<file path="config.mk">
export PLATFORM = asap7
export DESIGN_NAME = demux_vc
export DESIGN_NICKNAME = d
export VERILOG_FILES = /design/src/rtl/demux_vc_pkg.sv /design/src/rtl/vc_skid_fifo.sv /design/src/rtl/demux_vc.sv
export SDC_FILE = /design/constraint.sdc
export NUM_CORES = 1
export LEC_CHECK = 0
export CORE_MARGIN = 1
export CORE_UTILIZATION = 50
export CORNER = WC
export CTS_BUF_LIST = BUFx8_ASAP7_75t_R BUFx16f_ASAP7_75t_R
export DETAILED_ROUTE_END_ITERATION = 16
export DONT_BUFFER_PORTS = 1
export PLACE_DENSITY = 0.67
export SLEW_MARGIN = 20
export SYNTH_ARGS = -nofsm -noshare
export SYNTH_HDL_FRONTEND = slang
export SYNTH_SLANG_ARGS = --single-unit
</file>
<file path="constraint.sdc">
# times in ps, capacitances in fF
create_clock -name clk -period 390 [get_ports clk]
set_input_delay 19.5 -clock clk [delete_from_list [all_inputs] [get_ports clk]]
set_output_delay 19.5 -clock clk [all_outputs]
set_load 0.5 [all_outputs]
</file>
<file path="src/rtl/demux_vc_pkg.sv">
// Shared definitions for the VC demultiplexer: VC identifiers, default
// flit geometry, holding-buffer depth and the occupancy type used by
// both the top level and the per-VC buffer.
package demux_vc_pkg;

  localparam int VC0_ID        = 0;
  localparam int VC1_ID        = 1;

  localparam int DEF_BITNUMBER = 6;
  localparam int DEF_SEL_BIT   = 4;
  localparam int DEF_CNT_W     = 8;

  localparam int VC_DEPTH      = 2;
  localparam int OCC_W         = $clog2(VC_DEPTH + 1);
  localparam int PTR_W         = $clog2(VC_DEPTH);

  typedef logic [OCC_W-1:0] occ_t;

  localparam occ_t OCC_FULL    = occ_t'(VC_DEPTH);

  function automatic logic buf_full(input occ_t occ);
    return occ == OCC_FULL;
  endfunction

endpackage

</file>
<file path="src/rtl/vc_skid_fifo.sv">
// Purpose  : 2-entry holding buffer for one VC with a registered output stage.
// Latency  : flit pushed at edge N is emitted at edge N+1 at the earliest (no bypass).
// Backpress: pause holds the head entry and drives a zero/invalid output; the
//            producer must not push while occ reports full.
// Ports    : clk, reset (async active-low); push/push_data write an entry;
//            pause stalls emission; occ is the registered occupancy; pop
//            flags an emission this cycle; data_out/valid_out are registered.
module vc_skid_fifo
  import demux_vc_pkg::*;
#(
  parameter int W = DEF_BITNUMBER
) (
  input  logic         clk,
  input  logic         reset,
  input  logic         push,
  input  logic [W-1:0] push_data,
  input  logic         pause,
  output occ_t         occ,
  output logic         pop,
  output logic [W-1:0] data_out,
  output logic         valid_out
);

  logic [VC_DEPTH-1:0][W-1:0] mem;
  logic [PTR_W-1:0]           wr_ptr;
  logic [PTR_W-1:0]           rd_ptr;

  // Emission looks only at registered occupancy, so a flit pushed this
  // edge into an empty buffer cannot leave until the following edge.
  assign pop = (occ != '0) && !pause;

  always_ff @(posedge clk or negedge reset) begin
    if (!reset) begin
      mem       <= '0;
      wr_ptr    <= '0;
      rd_ptr    <= '0;
      occ       <= '0;
      data_out  <= '0;
      valid_out <= 1'b0;
    end else begin
      if (push) begin
        mem[wr_ptr] <= push_data;
        wr_ptr      <= wr_ptr + PTR_W'(1);
      end

      if (pop) begin
        data_out  <= mem[rd_ptr];
        valid_out <= 1'b1;
        rd_ptr    <= rd_ptr + PTR_W'(1);
      end else begin
        data_out  <= '0;
        valid_out <= 1'b0;
      end

      case ({push, pop})
        2'b10:   occ <= occ + occ_t'(1);
        2'b01:   occ <= occ - occ_t'(1);
        default: occ <= occ;
      endcase
    end
  end

endmodule

</file>
<file path="src/rtl/demux_vc.sv">
// Purpose  : split one flit stream into VC0/VC1 by a routing bit, counting delivered flits.
// Latency  : 2 edges from presentation to valid output on an empty, unpaused VC; 1 flit/cycle.
// Backpress: ready_in drops whenever either VC buffer is full, regardless of the flit's VC.
// Ports    : clk, reset (async active-low); data_in/valid_in/ready_in input
//            handshake; pause_vc0/1 from the downstream FIFOs; data_out0/1 and
//            valid_out0/1 registered per-VC outputs; cnt_vc0/1 emitted-flit counts.
module demux_vc
  import demux_vc_pkg::*;
#(
  parameter int BITNUMBER = DEF_BITNUMBER,
  parameter int SEL_BIT   = DEF_SEL_BIT,   // must be < BITNUMBER
  parameter int CNT_W     = DEF_CNT_W
) (
  input  logic                 clk,
  input  logic                 reset,
  input  logic [BITNUMBER-1:0] data_in,
  input  logic                 valid_in,
  output logic                 ready_in,
  input  logic                 pause_vc0,
  input  logic                 pause_vc1,
  output logic [BITNUMBER-1:0] data_out0,
  output logic                 valid_out0,
  output logic [BITNUMBER-1:0] data_out1,
  output logic                 valid_out1,
  output logic [CNT_W-1:0]     cnt_vc0,
  output logic [CNT_W-1:0]     cnt_vc1
);

  localparam logic VC1_SEL = 1'(VC1_ID);

  occ_t occ0;
  occ_t occ1;
  logic pop0;
  logic pop1;
  logic accept;
  logic to_vc1;

  // Deliberately conservative: one full VC stalls the whole input so the
  // ready path never depends on data_in.
  assign ready_in = !buf_full(occ0) && !buf_full(occ1);
  assign accept   = valid_in && ready_in;
  assign to_vc1   = (data_in[SEL_BIT] == VC1_SEL);

  vc_skid_fifo #(.W(BITNUMBER)) u_vc0 (
    .clk       (clk),
    .reset     (reset),
    .push      (accept && !to_vc1),
    .push_data (data_in),
    .pause     (pause_vc0),
    .occ       (occ0),
    .pop       (pop0),
    .data_out  (data_out0),
    .valid_out (valid_out0)
  );

  vc_skid_fifo #(.W(BITNUMBER)) u_vc1 (
    .clk       (clk),
    .reset     (reset),
    .push      (accept && to_vc1),
    .push_data (data_in),
    .pause     (pause_vc1),
    .occ       (occ1),
    .pop       (pop1),
    .data_out  (data_out1),
    .valid_out (valid_out1)
  );

  // Counters wrap naturally at 2^CNT_W.
  always_ff @(posedge clk or negedge reset) begin
    if (!reset) begin
      cnt_vc0 <= '0;
      cnt_vc1 <= '0;
    end else begin
      if (pop0) cnt_vc0 <= cnt_vc0 + CNT_W'(1);
      if (pop1) cnt_vc1 <= cnt_vc1 + CNT_W'(1);
    end
  end

endmodule

</file>
# Word-level counts from Yosys, hierarchy flattened
# Index checks and enable logic that the tools add are counted.
[classes] n_addsub=10 order_cmp=6 eq_ne=6 muxes=16 n_reduce_logical=17
[op_table] op="6-bit two-way mux" count=8
[op_table] op="12-bit bitwise mux" count=2
[op_table] op="8-bit by 1-bit adder with 8-bit output, second input constant" count=2
[op_table] op="6-bit demux with 1-bit select" count=2
[op_table] op="2-bit equality test, second input constant" count=4
[op_table] op="1-bit logical AND" count=8
[op_table] op="1-bit by 2-bit < comparator with 1-bit output, second input constant" count=4
[op_table] op="2-bit one-hot mux with 2 select lines" count=2
[op_table] op="2-bit nonzero test" count=4
[op_table] op="1-bit logical NOT" count=5
[op_table] op="1-bit adder, second input constant" count=4
[op_table] op="2-bit by 1-bit adder with 2-bit output, second input constant" count=2
[op_table] op="2-bit by 1-bit equality test with 1-bit output, second input constant" count=2
[op_table] op="2-bit by 1-bit subtractor with 2-bit output, second input constant" count=2
[op_table] op="1-bit >= comparator, second input constant" count=2
[op_table] op="1-bit two-way mux" count=2
[totals] ff_bits=62 inputBits=11 output_inout_bits=31 wordCells=71

# Logic depth before layout (Yosys ltp)
# Gate-level depths: netlist (run 1).
[depth] word_depth=7 ltp_mapped=6 depth_no_buf=4

# Cells and area by module
# A second synthesis (run 1) with hierarchy kept.
[unflattened] hier_cells=280 hier_area_um2=43.288
[by_module_without_submodules] mod="vc_skid_fifo at u_vc0" n_inst=1 cells_per_inst=105 area_each_um2=16.198 seq_area_each_um2=8.719
[by_module_without_submodules] mod="vc_skid_fifo at u_vc1" n_inst=1 cells_per_inst=103 area_each_um2=15.907 seq_area_each_um2=8.719
[by_module_without_submodules] mod="demux_vc" n_inst=1 cells_per_inst=72 area_each_um2=11.183 seq_area_each_um2=6.065

# Least setup slack after synthesis (run 1)
# No wires, ideal clock.
[synth_path] kind="register -> register" start="reg u_vc1.occ[0]" end="reg cnt_vc1[6]" setup_time_ps=34.2 arrival_ps=366.4 required_time_ps=355.8 path_slack_ps=-10.6 path_stages_with_launch=5 n_path_buf=0 period_less_slack_ps=400.6 path_cell_list="DFFASRHQNx1 -> AO21x1 -> OR4x1 -> OR4x1 -> XNOR2x2"
[synth_between] elab_chain_cells=2
[synth_lines] element="start: declaration" line_no="vc_skid_fifo.sv:18" rtl="output occ_t occ,"
[synth_lines] element="start signal: assignment" line_no="vc_skid_fifo.sv:56" rtl="2'b10: occ <= occ + occ_t'(1);"
[synth_lines] element="start signal: assignment" line_no="vc_skid_fifo.sv:57" rtl="2'b01: occ <= occ - occ_t'(1);"
[synth_lines] element="2-bit nonzero test" line_no="vc_skid_fifo.sv:30" rtl="assign pop = (occ != '0) && !pause;"
[synth_lines] element="1-bit logical AND" line_no="vc_skid_fifo.sv:30"
[synth_lines] element="end signal: assignment" line_no="demux_vc.sv:75" rtl="if (pop1) cnt_vc1 <= cnt_vc1 + CNT_W'(1);"
[synth_lines] element="end: declaration" line_no="demux_vc.sv:26" rtl="output logic [CNT_W-1:0] cnt_vc1"
# Every way passes these cells.
# A chain may end at the register's enable or synchronous reset.

# Worst setup path after layout (run 1)
[layout_path] start="reg u_vc0.occ[1]" end="reg cnt_vc0[7]"
[layout_between] elab_chain_cells=2
[layout_lines] element="start: declaration" line_no="vc_skid_fifo.sv:18"
[layout_lines] element="start signal: assignment" line_no="vc_skid_fifo.sv:56"
[layout_lines] element="start signal: assignment" line_no="vc_skid_fifo.sv:57"
[layout_lines] element="2-bit nonzero test" line_no="vc_skid_fifo.sv:30"
[layout_lines] element="1-bit logical AND" line_no="vc_skid_fifo.sv:30"
[layout_lines] element="end signal: assignment" line_no="demux_vc.sv:74" rtl="if (pop0) cnt_vc0 <= cnt_vc0 + CNT_W'(1);"
[layout_lines] element="end: declaration" line_no="demux_vc.sv:25" rtl="output logic [CNT_W-1:0] cnt_vc0,"
# Every way passes these cells.

==> results_dict.tcl, run 1 <==
set metrics [dict create \
    relSlewSlack_pct 45.2 \
    start_util_pct 51.5 \
    ys_top_cells_by_area "DFFASRHQNx1 57%, XNOR2x2 6.2%, INVx1 6.0%" \
    dieArea_sq_um 124 \
    comb_power_share_pct 32.8 \
    hpwl_um 462 \
    drt_iter0_drc 96 \
    ir_drop_v 0.00293 \
    ant_nets 0 \
    drive_gt1_share_pct 23.9 \
    h-tree-depth 3 \
    worstMarginPinSlew_ps 175 \
    grt_start_max_net_pins 63 \
    post_drt_wl_per_cell_um 1.50 \
    path_cells "AO21x1, OR4x1, OR5x1, XNOR2x1" \
    dp.cells 382 \
    vias 2423 \
    synth_cell_types 24 \
    crit_slowest_cell "DFFASRHQNx1" \
    chipWidth_um 11.1 \
    cp.required_ps 434 \
    clk_pin_slew_ps 22 \
    final_cells 414 \
    syn_area_sq_um 41.6 \
    gp_congestion 0.538 \
    worstHoldStart "data_in[4]" \
    dpl_cell_area_sq_um 45.1 \
    yosys_register_bits 62 \
    p_leak_nw 389 \
    dominantRegCellSynth "DFFASRHQNx1" \
    antenna_cells 0 \
    crit_fanout 4 \
    clockRootBuffer "BUFx8" \
    core_sq_um 80.8 \
    path_class "flop to flop" \
    gr-usage-m2_pct 15.5 \
    tns_ps 0 \
    postSynthAreaPerCell_sq_um 0.154 \
    clockPowerShare_pct 20.2 \
    switching_share_pct 32.3 \
    busiest_layer "M2" \
    die_height_um 11.1 \
    period_needed_ps 371 \
    syn2layout_area_growth_pct 16.8 \
    p_seq_share_pct 47.0 \
    use_m3_pct 12.6 \
    p_sw_uw 195 \
    r2r-start "u_vc0.occ[1]" \
    clk_latency_ps 74 \
    synthArstFlopShare_pct 100 \
    maxCapViolCount 0 \
    drc_errors 0 \
    end_kind "flop" \
    grt_pass1_wl_um 1070 \
    cellPowerDensity_nw_per_um2 12400 \
    tritoncts "built" \
    nFillCells 455 \
    synth.largest_area_cell "DFFASRHQNx1" \
    drt_pass1_iterations 2 \
    via_per_inst 5.85 \
    grtUsageTotal_pct 6.82 \
    finClkSkew_ps 4.58 \
    timing.fmax_ghz 2.69 \
    final-setup-viol-count 0 \
    io_pins 42 \
    cts.sinks 62 \
    final_max_slew_viol_count 0 \
    hold_class "input pin to flop" \
    grt_util_m4_pct 3.10 \
    io_buffers 0 \
    p_int_uw 409 \
    finalCritPeriodShare_pct 95.3 \
    ys_top_cells_by_count "62 x DFFASRHQNx1, 57 x INVx1, 22 x NAND2x1" \
    nNetsFinal 354 \
    status "finished, final reports clean" \
    crit_start "u_vc0.occ[1]" \
    critPathMaxStageDelay_ps 116 \
    clk_path_buf_depth 2 \
    total_power_uw 605 \
    rows 33 \
    hold_viol_final 0 \
    crit_path_start_kind "flop" \
    grt_pass1_vias 2278 \
    postCtsSetupBuffers 0 \
    numCtsBuffers 9 \
    arrival_ps 416 \
    routed_wl_um 622 \
    grt_overflow 0 \
    synth_top_area_share_pct 56.5 \
    fin_area_sq_um 48.6 \
    grt_setup_unrepaired "no" \
    yosysWarnings 1 \
    yosysMostFrequentCell "DFFASRHQNx1" \
    syn_inst 270 \
    seq_area_frac_synth_pct 56.5 \
]
==> logic make-up after synthesis <==
family | Yosys count | synth area share [%]
AOI/OAI and AO/OA | 48 | 12.3
xor gates and xnor gates | 20 | 7.82
buffers and inverters | 78 | 9.85
DFF | 62 | 56.5
other | 1 | 0.105
and+or+nand+nor | 61 | 13.4
==> flip-flops by register name (all words and copies together) (netlist names) <==
register / flops
u_vc1.rd_ptr: 1
u_vc0.rd_ptr: 1
u_vc1.data_out: 6
u_vc1.mem: 12
u_vc0.mem: 12
cnt_vc0: 8
cnt_vc1: 8
u_vc0.valid_out: 1
u_vc0.wr_ptr: 1
u_vc1.valid_out: 1
u_vc0.data_out: 6
u_vc1.occ: 2
u_vc1.wr_ptr: 1
u_vc0.occ: 2
==> power groups by stage <==
stage	sequential, mW	combinational [mW]	clock [mW]
2_1_floorplan	0.276	0.192	0
3_3_place_gp	0.287	0.192	0
3_5_place_dp	0.287	0.194	0
4_1_cts	0.284	0.201	0.124
5_1_grt	0.289	0.212	0.129
6_report	0.284	0.198	0.122
==> layout by cell type, fill, tap and decap left out, drive strengths merged <==
master,instances
INV,64
DFFASRHQN,62
TIEHI,62
BUF,31
NAND2,22
AO21,20
XNOR2,19
AND3,17
OA211,14
AND2,8
OA21,5
OR4,4
OR3,4
OR5,4
OAI21,3
AO221,2
AOI21,2
AOI22,1
AOI221,1
NOR2,1
XOR2,1
NAND3,1
==> per-stage QoR <==
step	setup slack (ps)	utilization, %	hold WS [ps]
CTS	18.1	60.1	1.68
floorplan	-7.39	-	-8.75
global route	8.88	60.1	4.54
global placement	26.5	55.8	-6.58
finish	18.5	60.1	1.90
detailed placement	20.2	55.8	-6.66
==> final cells by class <==
| cell class | instances | area, sq um | share of cell area, % |
|---|---|---|---|
| inverters | 57 | 2.51 | 5.16 |
| well taps | 66 | 1.92 | 3.96 |
| flip-flops and latches | 62 | 23.5 | 48.4 |
| multi-input cells | 129 | 14.0 | 28.8 |
| repair buffers | 22 | 1.88 | 3.87 |
| clock inverters | 7 | 0.496 | 1.02 |
| tie cells | 62 | 2.71 | 5.58 |
| clock buffers | 9 | 1.57 | 3.24 |
==> worst max-delay path, delay by kind of cell (launching register included) <==
kind,cells,cell delay (ps)
AND/OR/NAND/NOR,2,157
flip-flops,1,116
AO/OA/AOI/OAI,1,49
XOR/XNOR,1,21
==> timing repair <==
action,in CTS,in global routing
setup endpoints to repair,0,1
hold buffers,16,0
hold endpoints to repair,87,0
==> per-layer routing <==
layer | vias up | routed length, um
M6 | 0 | 0
M5 | 0 | 28
M1 | 923 | -
M2 | 1352 | 242
M4 | 34 | 65
M3 | 114 | 287
M7 | - | 0
==> path summary, 6_finish.rpt <==
kind | to | slack, ps | cells past startpoint
max | cnt_vc0[7] | 19 | 4
min | u_vc0.mem[4] | 2 | 3
max reg2reg | cnt_vc0[7] | 19 | 4
min reg2reg | u_vc0.mem[0] | 86 | 1
max in group asynchronous | u_vc1.wr_ptr | 339 | 3
min in group asynchronous | cnt_vc1[1] | 13 | 3
No activity file was read; power rests on OpenSTA's default activity.
==> inputs of run 2 (changes only) <==
--- a/config.mk
+++ b/config.mk
@@ -6,12 +6,12 @@
 export NUM_CORES = 1
 export LEC_CHECK = 0
 export CORE_MARGIN = 1
-export CORE_UTILIZATION = 50
+export CORE_UTILIZATION = 56
 export CORNER = WC
 export CTS_BUF_LIST = BUFx8_ASAP7_75t_R BUFx16f_ASAP7_75t_R
 export DETAILED_ROUTE_END_ITERATION = 16
 export DONT_BUFFER_PORTS = 1
-export PLACE_DENSITY = 0.67
+export PLACE_DENSITY = 0.74
 export SLEW_MARGIN = 20
 export SYNTH_ARGS = -nofsm -noshare
 export SYNTH_HDL_FRONTEND = slang
==> run 2 against run 1 <==
Compared with the run above:
- power is 1.5% higher
- first-iteration DRC count down 20%
- setup slack worse by 9.5 ps
- hold slack better by 0.11 ps
- core utilization is 7.6 points higher
- die area is 8.8% lower
- via count up 2.1%
==> results_dict.tcl, run 2 (synthesized netlist as in run 1, its figures left out) <==
set metrics [dict create \
    grt_setup_unrepaired "no" \
    h-tree-depth 3 \
    syn2layout_area_growth_pct 17.0 \
    crit_fanout 20 \
    drt_pass1_iterations 4 \
    finalCritPeriodShare_pct 97.7 \
    reg2reg_slack_ps 9 \
    antenna_cells 0 \
    final_max_slew_viol_count 0 \
    vias 2473 \
    relSlewSlack_pct 44.1 \
    end_kind "flop" \
    clk_path_buf_depth 2 \
    multi_input_area_sq_um 14.0 \
    r2r-start "u_vc1.occ[1]" \
    grt_pass1_vias 2242 \
    drc_errors 0 \
    cts.sinks 62 \
    timing.fmax_ghz 2.62 \
    io_buffers 0 \
    cellPowerDensity_nw_per_um2 12600 \
    tns_ps 0 \
    clk_pin_slew_ps 22 \
    path_class "flop to flop" \
    drive_gt1_share_pct 24.5 \
    seq_area_sq_um 23.5 \
    reg2reg_depth 5 \
    grt_overflow 0 \
    chipWidth_um 10.6 \
    mostFrequentLayoutCells "62 x DFFASRHQNx1, 62 x TIEHIx1, 58 x INVx1" \
    numCtsBuffers 9 \
    ant_nets 0 \
    status "finished, final reports clean" \
    reg2reg_to "u_vc0.mem[10]" \
    io_pins 42 \
    endpoint "u_vc0.mem[10]" \
    cp.required_ps 434 \
    maxCapViolCount 0 \
    die_height_um 10.6 \
    ir_drop_v 0.00297 \
    period_needed_ps 381 \
    start_util_pct 57.9 \
    hold_class "input pin to flop" \
    p_leak_nw 392 \
    finClkSkew_ps 4.61 \
    grt_pass1_wl_um 1060 \
    routed_wl_um 640 \
    crit_start "u_vc1.occ[1]" \
    clockRootBuffer "BUFx8" \
    nFillCells 363 \
    critPathMaxStageDelay_ps 100 \
    postCtsSetupBuffers 0 \
    hold_viol_final 0 \
    gp_congestion 0.518 \
    rows 31 \
    post_drt_wl_per_cell_um 1.55 \
    tritoncts "built" \
    path_cells "INVx1, AOI221x1, BUFx5, NAND2x1, AND2x2" \
    reg_top3 "u_vc0.mem (12), u_vc1.mem (12)" \
    arrival_ps 425 \
    core_sq_um 71.9 \
    crit_slowest_cell "DFFASRHQNx1" \
    grt_start_max_net_pins 63 \
    hold_slack_ps 2.02 \
    crit_path_start_kind "flop" \
    final-setup-viol-count 0 \
    worstMarginPinSlew_ps 179 \
    grtUsageTotal_pct 7.39 \
    hpwl_um 451 \
    final_core_util_pct 67.7 \
    drt_iter0_drc 77 \
    dieArea_sq_um 113 \
    nNetsFinal 357 \
    clk_latency_ps 75 \
    via_per_inst 5.99 \
]
run 2: cell types whose count changed in the layout (fill, tap and decap cells not counted), sizes merged:
| cell | before | now |
|---|---|---|
| BUF | 31 | 34 |
run 2: power breakdown:
part,switching [mW],total [mW],leakage [nW],internal (mW)
Clock,0.0566,0.123,36.8,0.0663
Sequential,0.0502,0.286,146,0.235
Combinational,0.0915,0.205,209,0.113
run 2: critical path, delay by kind of cell, from the launching register on:
| family | cells | cell delay, ps |
|---|---|---|
| buffers and inverters | 2 | 111 |
| DFF | 1 | 100 |
| AOI/OAI and AO/OA | 1 | 38 |
| and+or+nand+nor | 2 | 98 |
run 2: repair_timing:
action	in CTS	in global routing
hold buffers	16	0
setup endpoints to repair	0	1
hold endpoints to repair	87	0
run 2: worst min-delay path by stage:
stage                from      endpoint  slack, ps  cells after the start
5_1_grt        data_in[0]  u_vc0.mem[6]          1                      3
2_1_floorplan       reset    cnt_vc0[0]         -9                      0
3_3_place_gp        reset    cnt_vc1[3]         -7                      0
4_1_cts        data_in[0]  u_vc0.mem[6]        0.7                      3
3_5_place_dp        reset    cnt_vc1[3]         -7                      0
6_report       data_in[0]  u_vc0.mem[6]          2                      3
run 2: metal layers:
layer | wire [um] | GRT usage, % | vias up
M1 | - | - | 932
M2 | 236 | 17.7 | 1352
M3 | 300 | 13.1 | 162
M4 | 80 | 3.37 | 27
M5 | 22 | 2.53 | 0
M6 | 0 | 0 | 0
M7 | 0 | 0 | -
run 2: cell type report:
type / instances / share of cell area [%]
Clock buffer: 9 / 3.24
Clock inverter: 7 / 1.02
Inverter: 57 / 5.12
Multi-Input combinational cell: 129 / 28.7
Sequential cell: 62 / 48.3
Tap cell: 62 / 3.72
Tie cell: 62 / 5.57
Timing Repair Buffer: 25 / 4.29
run 2: stage by stage:
stage / area, sq um / total power [mW] / instances / setup WS, ps
after floorplan: 44.3 / 0.469 / 331 / -7.39
after detailed placement: 45.2 / 0.482 / 381 / 12.7
final: 48.7 / 0.614 / 413 / 9.03
after global placement: 45.2 / 0.478 / 381 / 20.9
after global routing: 48.7 / 0.636 / 413 / 2.45
after CTS: 48.6 / 0.615 / 413 / 8.90
==> inputs of run 3 (changes only) <==
--- a/config.mk
+++ b/config.mk
@@ -6,12 +6,11 @@
 export NUM_CORES = 1
 export LEC_CHECK = 0
 export CORE_MARGIN = 1
-export CORE_UTILIZATION = 56
+export CORE_UTILIZATION = 35
 export CORNER = WC
-export CTS_BUF_LIST = BUFx8_ASAP7_75t_R BUFx16f_ASAP7_75t_R
 export DETAILED_ROUTE_END_ITERATION = 16
 export DONT_BUFFER_PORTS = 1
-export PLACE_DENSITY = 0.74
+export PLACE_DENSITY = 0.5
 export SLEW_MARGIN = 20
 export SYNTH_ARGS = -nofsm -noshare
 export SYNTH_HDL_FRONTEND = slang
==> run 3 against run 2 <==
Compared with the run above:
- clock power fell by 11%
- count of clock-buffer cells in the layout rose by 6
- largest cell class unchanged
- sequential cell count did not move
- power fell by 2.9%
- critical path type unchanged
==> results_dict.tcl, run 3 (synthesized netlist as in run 1, its figures left out) <==
set metrics [dict create \
    relSlewSlack_pct 45.3 \
    ir_drop_v 0.00443 \
    antenna_cells 0 \
    post_drt_wl_per_cell_um 1.64 \
    hold_class "input pin to flop" \
    grt_start_max_net_pins 63 \
    hpwl_um 495 \
    numCtsBuffers 9 \
    nFillCells 643 \
    core_sq_um 117 \
    crit_fanout 4 \
    grt_setup_unrepaired "no" \
    nNetsFinal 366 \
    clockRootBuffer "BUFx4" \
    drt_pass1_iterations 3 \
    ant_nets 0 \
    endpoint "cnt_vc0[7]" \
    reg2reg_depth 4 \
    final_max_slew_viol_count 0 \
    via_per_inst 5.72 \
    die_height_um 12.9 \
    fin_area_sq_um 49.5 \
    io_pins 42 \
    drive_gt1_share_pct 26.5 \
    reg2reg_slack_ps 14 \
    p_leak_nw 395 \
    drc_errors 0 \
    rows 40 \
    status "finished, final reports clean" \
    clk_path_buf_depth 2 \
    tritoncts "built" \
    grt_pass1_wl_um 1160 \
    chipWidth_um 12.9 \
    grtUsageTotal_pct 5.59 \
    reg_top3 "u_vc0.mem (12), u_vc1.mem (12)" \
    maxCapViolCount 0 \
    crit_path_start_kind "flop" \
    total_power_uw 596 \
    clk_latency_ps 88 \
    reg2reg_to "cnt_vc0[7]" \
    drt_iter0_drc 67 \
    grt_overflow 0 \
    dpl_cell_area_sq_um 45.7 \
    place_ws_ps 9.61 \
    routed_wl_um 718 \
    cts.sinks 62 \
    crit_start "u_vc0.occ[1]" \
    grt_pass1_vias 2365 \
    finClkSkew_ps 4.52 \
    postLayoutSetupSlackWorst_ps 14.2 \
    path_class "flop to flop" \
    arrival_ps 435 \
    period_needed_ps 376 \
    clk_pin_slew_ps 30 \
    finalCritPeriodShare_pct 96.4 \
    io_buffers 0 \
    mostFrequentLayoutCells "62 x DFFASRHQNx1, 62 x TIEHIx1, 56 x INVx1" \
    syn2layout_area_growth_pct 19.1 \
    final-setup-viol-count 0 \
    cp.required_ps 449 \
    r2r-start "u_vc0.occ[1]" \
    h-tree-depth 3 \
    end_kind "flop" \
    dieArea_sq_um 166 \
    cellPowerDensity_nw_per_um2 12000 \
    holdPathStages 3 \
    worstMarginPinSlew_ps 175 \
    timing.fmax_ghz 2.66 \
    vias 2512 \
    hold_viol_final 0 \
    start_util_pct 35.5 \
    gp_congestion 0.540 \
]
[run 3: what timing repair did]
action | in CTS | in global routing
setup endpoints to repair | 0 | 5
hold buffers | 24 | 2
hold endpoints to repair | 90 | 12
setup buffers | 0 | 0
[run 3: per-layer routing]
layer  vias up  wire length, um  track usage (%)  part of all wire [%]
M7           -                0                0                     0
M6           0                0                0                     0
M5           0               38             3.13                   5.3
M4          40               48             1.78                   6.7
M3         117              351             10.5                    49
M2        1406              279             12.4                    39
M1         949                -                -                     -
[run 3: cell type report]
| type | instances | area, sq um | share of cell area [%] |
|---|---|---|---|
| Clock buffer | 15 | 1.76 | 3.56 |
| Inverter | 57 | 2.51 | 5.06 |
| Multi-Input combinational cell | 129 | 14.0 | 28.2 |
| Sequential cell | 62 | 23.5 | 47.4 |
| Tap cell | 80 | 2.33 | 4.71 |
| Tie cell | 62 | 2.71 | 5.47 |
| Timing Repair Buffer | 34 | 2.76 | 5.56 |
[run 3: worst max-delay path, cell delays in order, from the launching register on]
cell and delay (ps):
DFFASRHQNx1 117, AO21x1 49, OR4x1 76, OR5x1 85, XNOR2x1 21
[run 3: metrics by stage]
stage	setup TNS (ps)	std cells	utilization, %	hold slack, ps
final	0	439	42.3	1.98
after global routing	0	439	42.3	2.78
after CTS	0	437	42.1	0.631
after detailed placement	0	398	39.0	-5.55
after global placement	0	398	39.0	-5.91
after floorplan	-13.3	331	-	-8.75
[run 3: worst min path at each step]
| stage | start | to | slack [ps] |
|---|---|---|---|
| detailed placement | reset | u_vc0.data_out[1] | -6 |
| global placement | reset | u_vc0.valid_out | -6 |
| floorplan | reset | cnt_vc0[0] | -9 |
| global route | pause_vc1 | u_vc1.rd_ptr | 3 |
| finish | pause_vc1 | u_vc1.valid_out | 2 |
| CTS | reset | cnt_vc0[6] | 0.6 |
[run 3: power by group]
part / switching (mW) / total [mW] / leakage, nW / internal, mW
clock: 0.0473 / 0.110 / 29.9 / 0.0630
sequential: 0.0489 / 0.284 / 146 / 0.235
combinational: 0.0920 / 0.202 / 219 / 0.109
total: 0.188 / 0.596 / 395 / 0.407
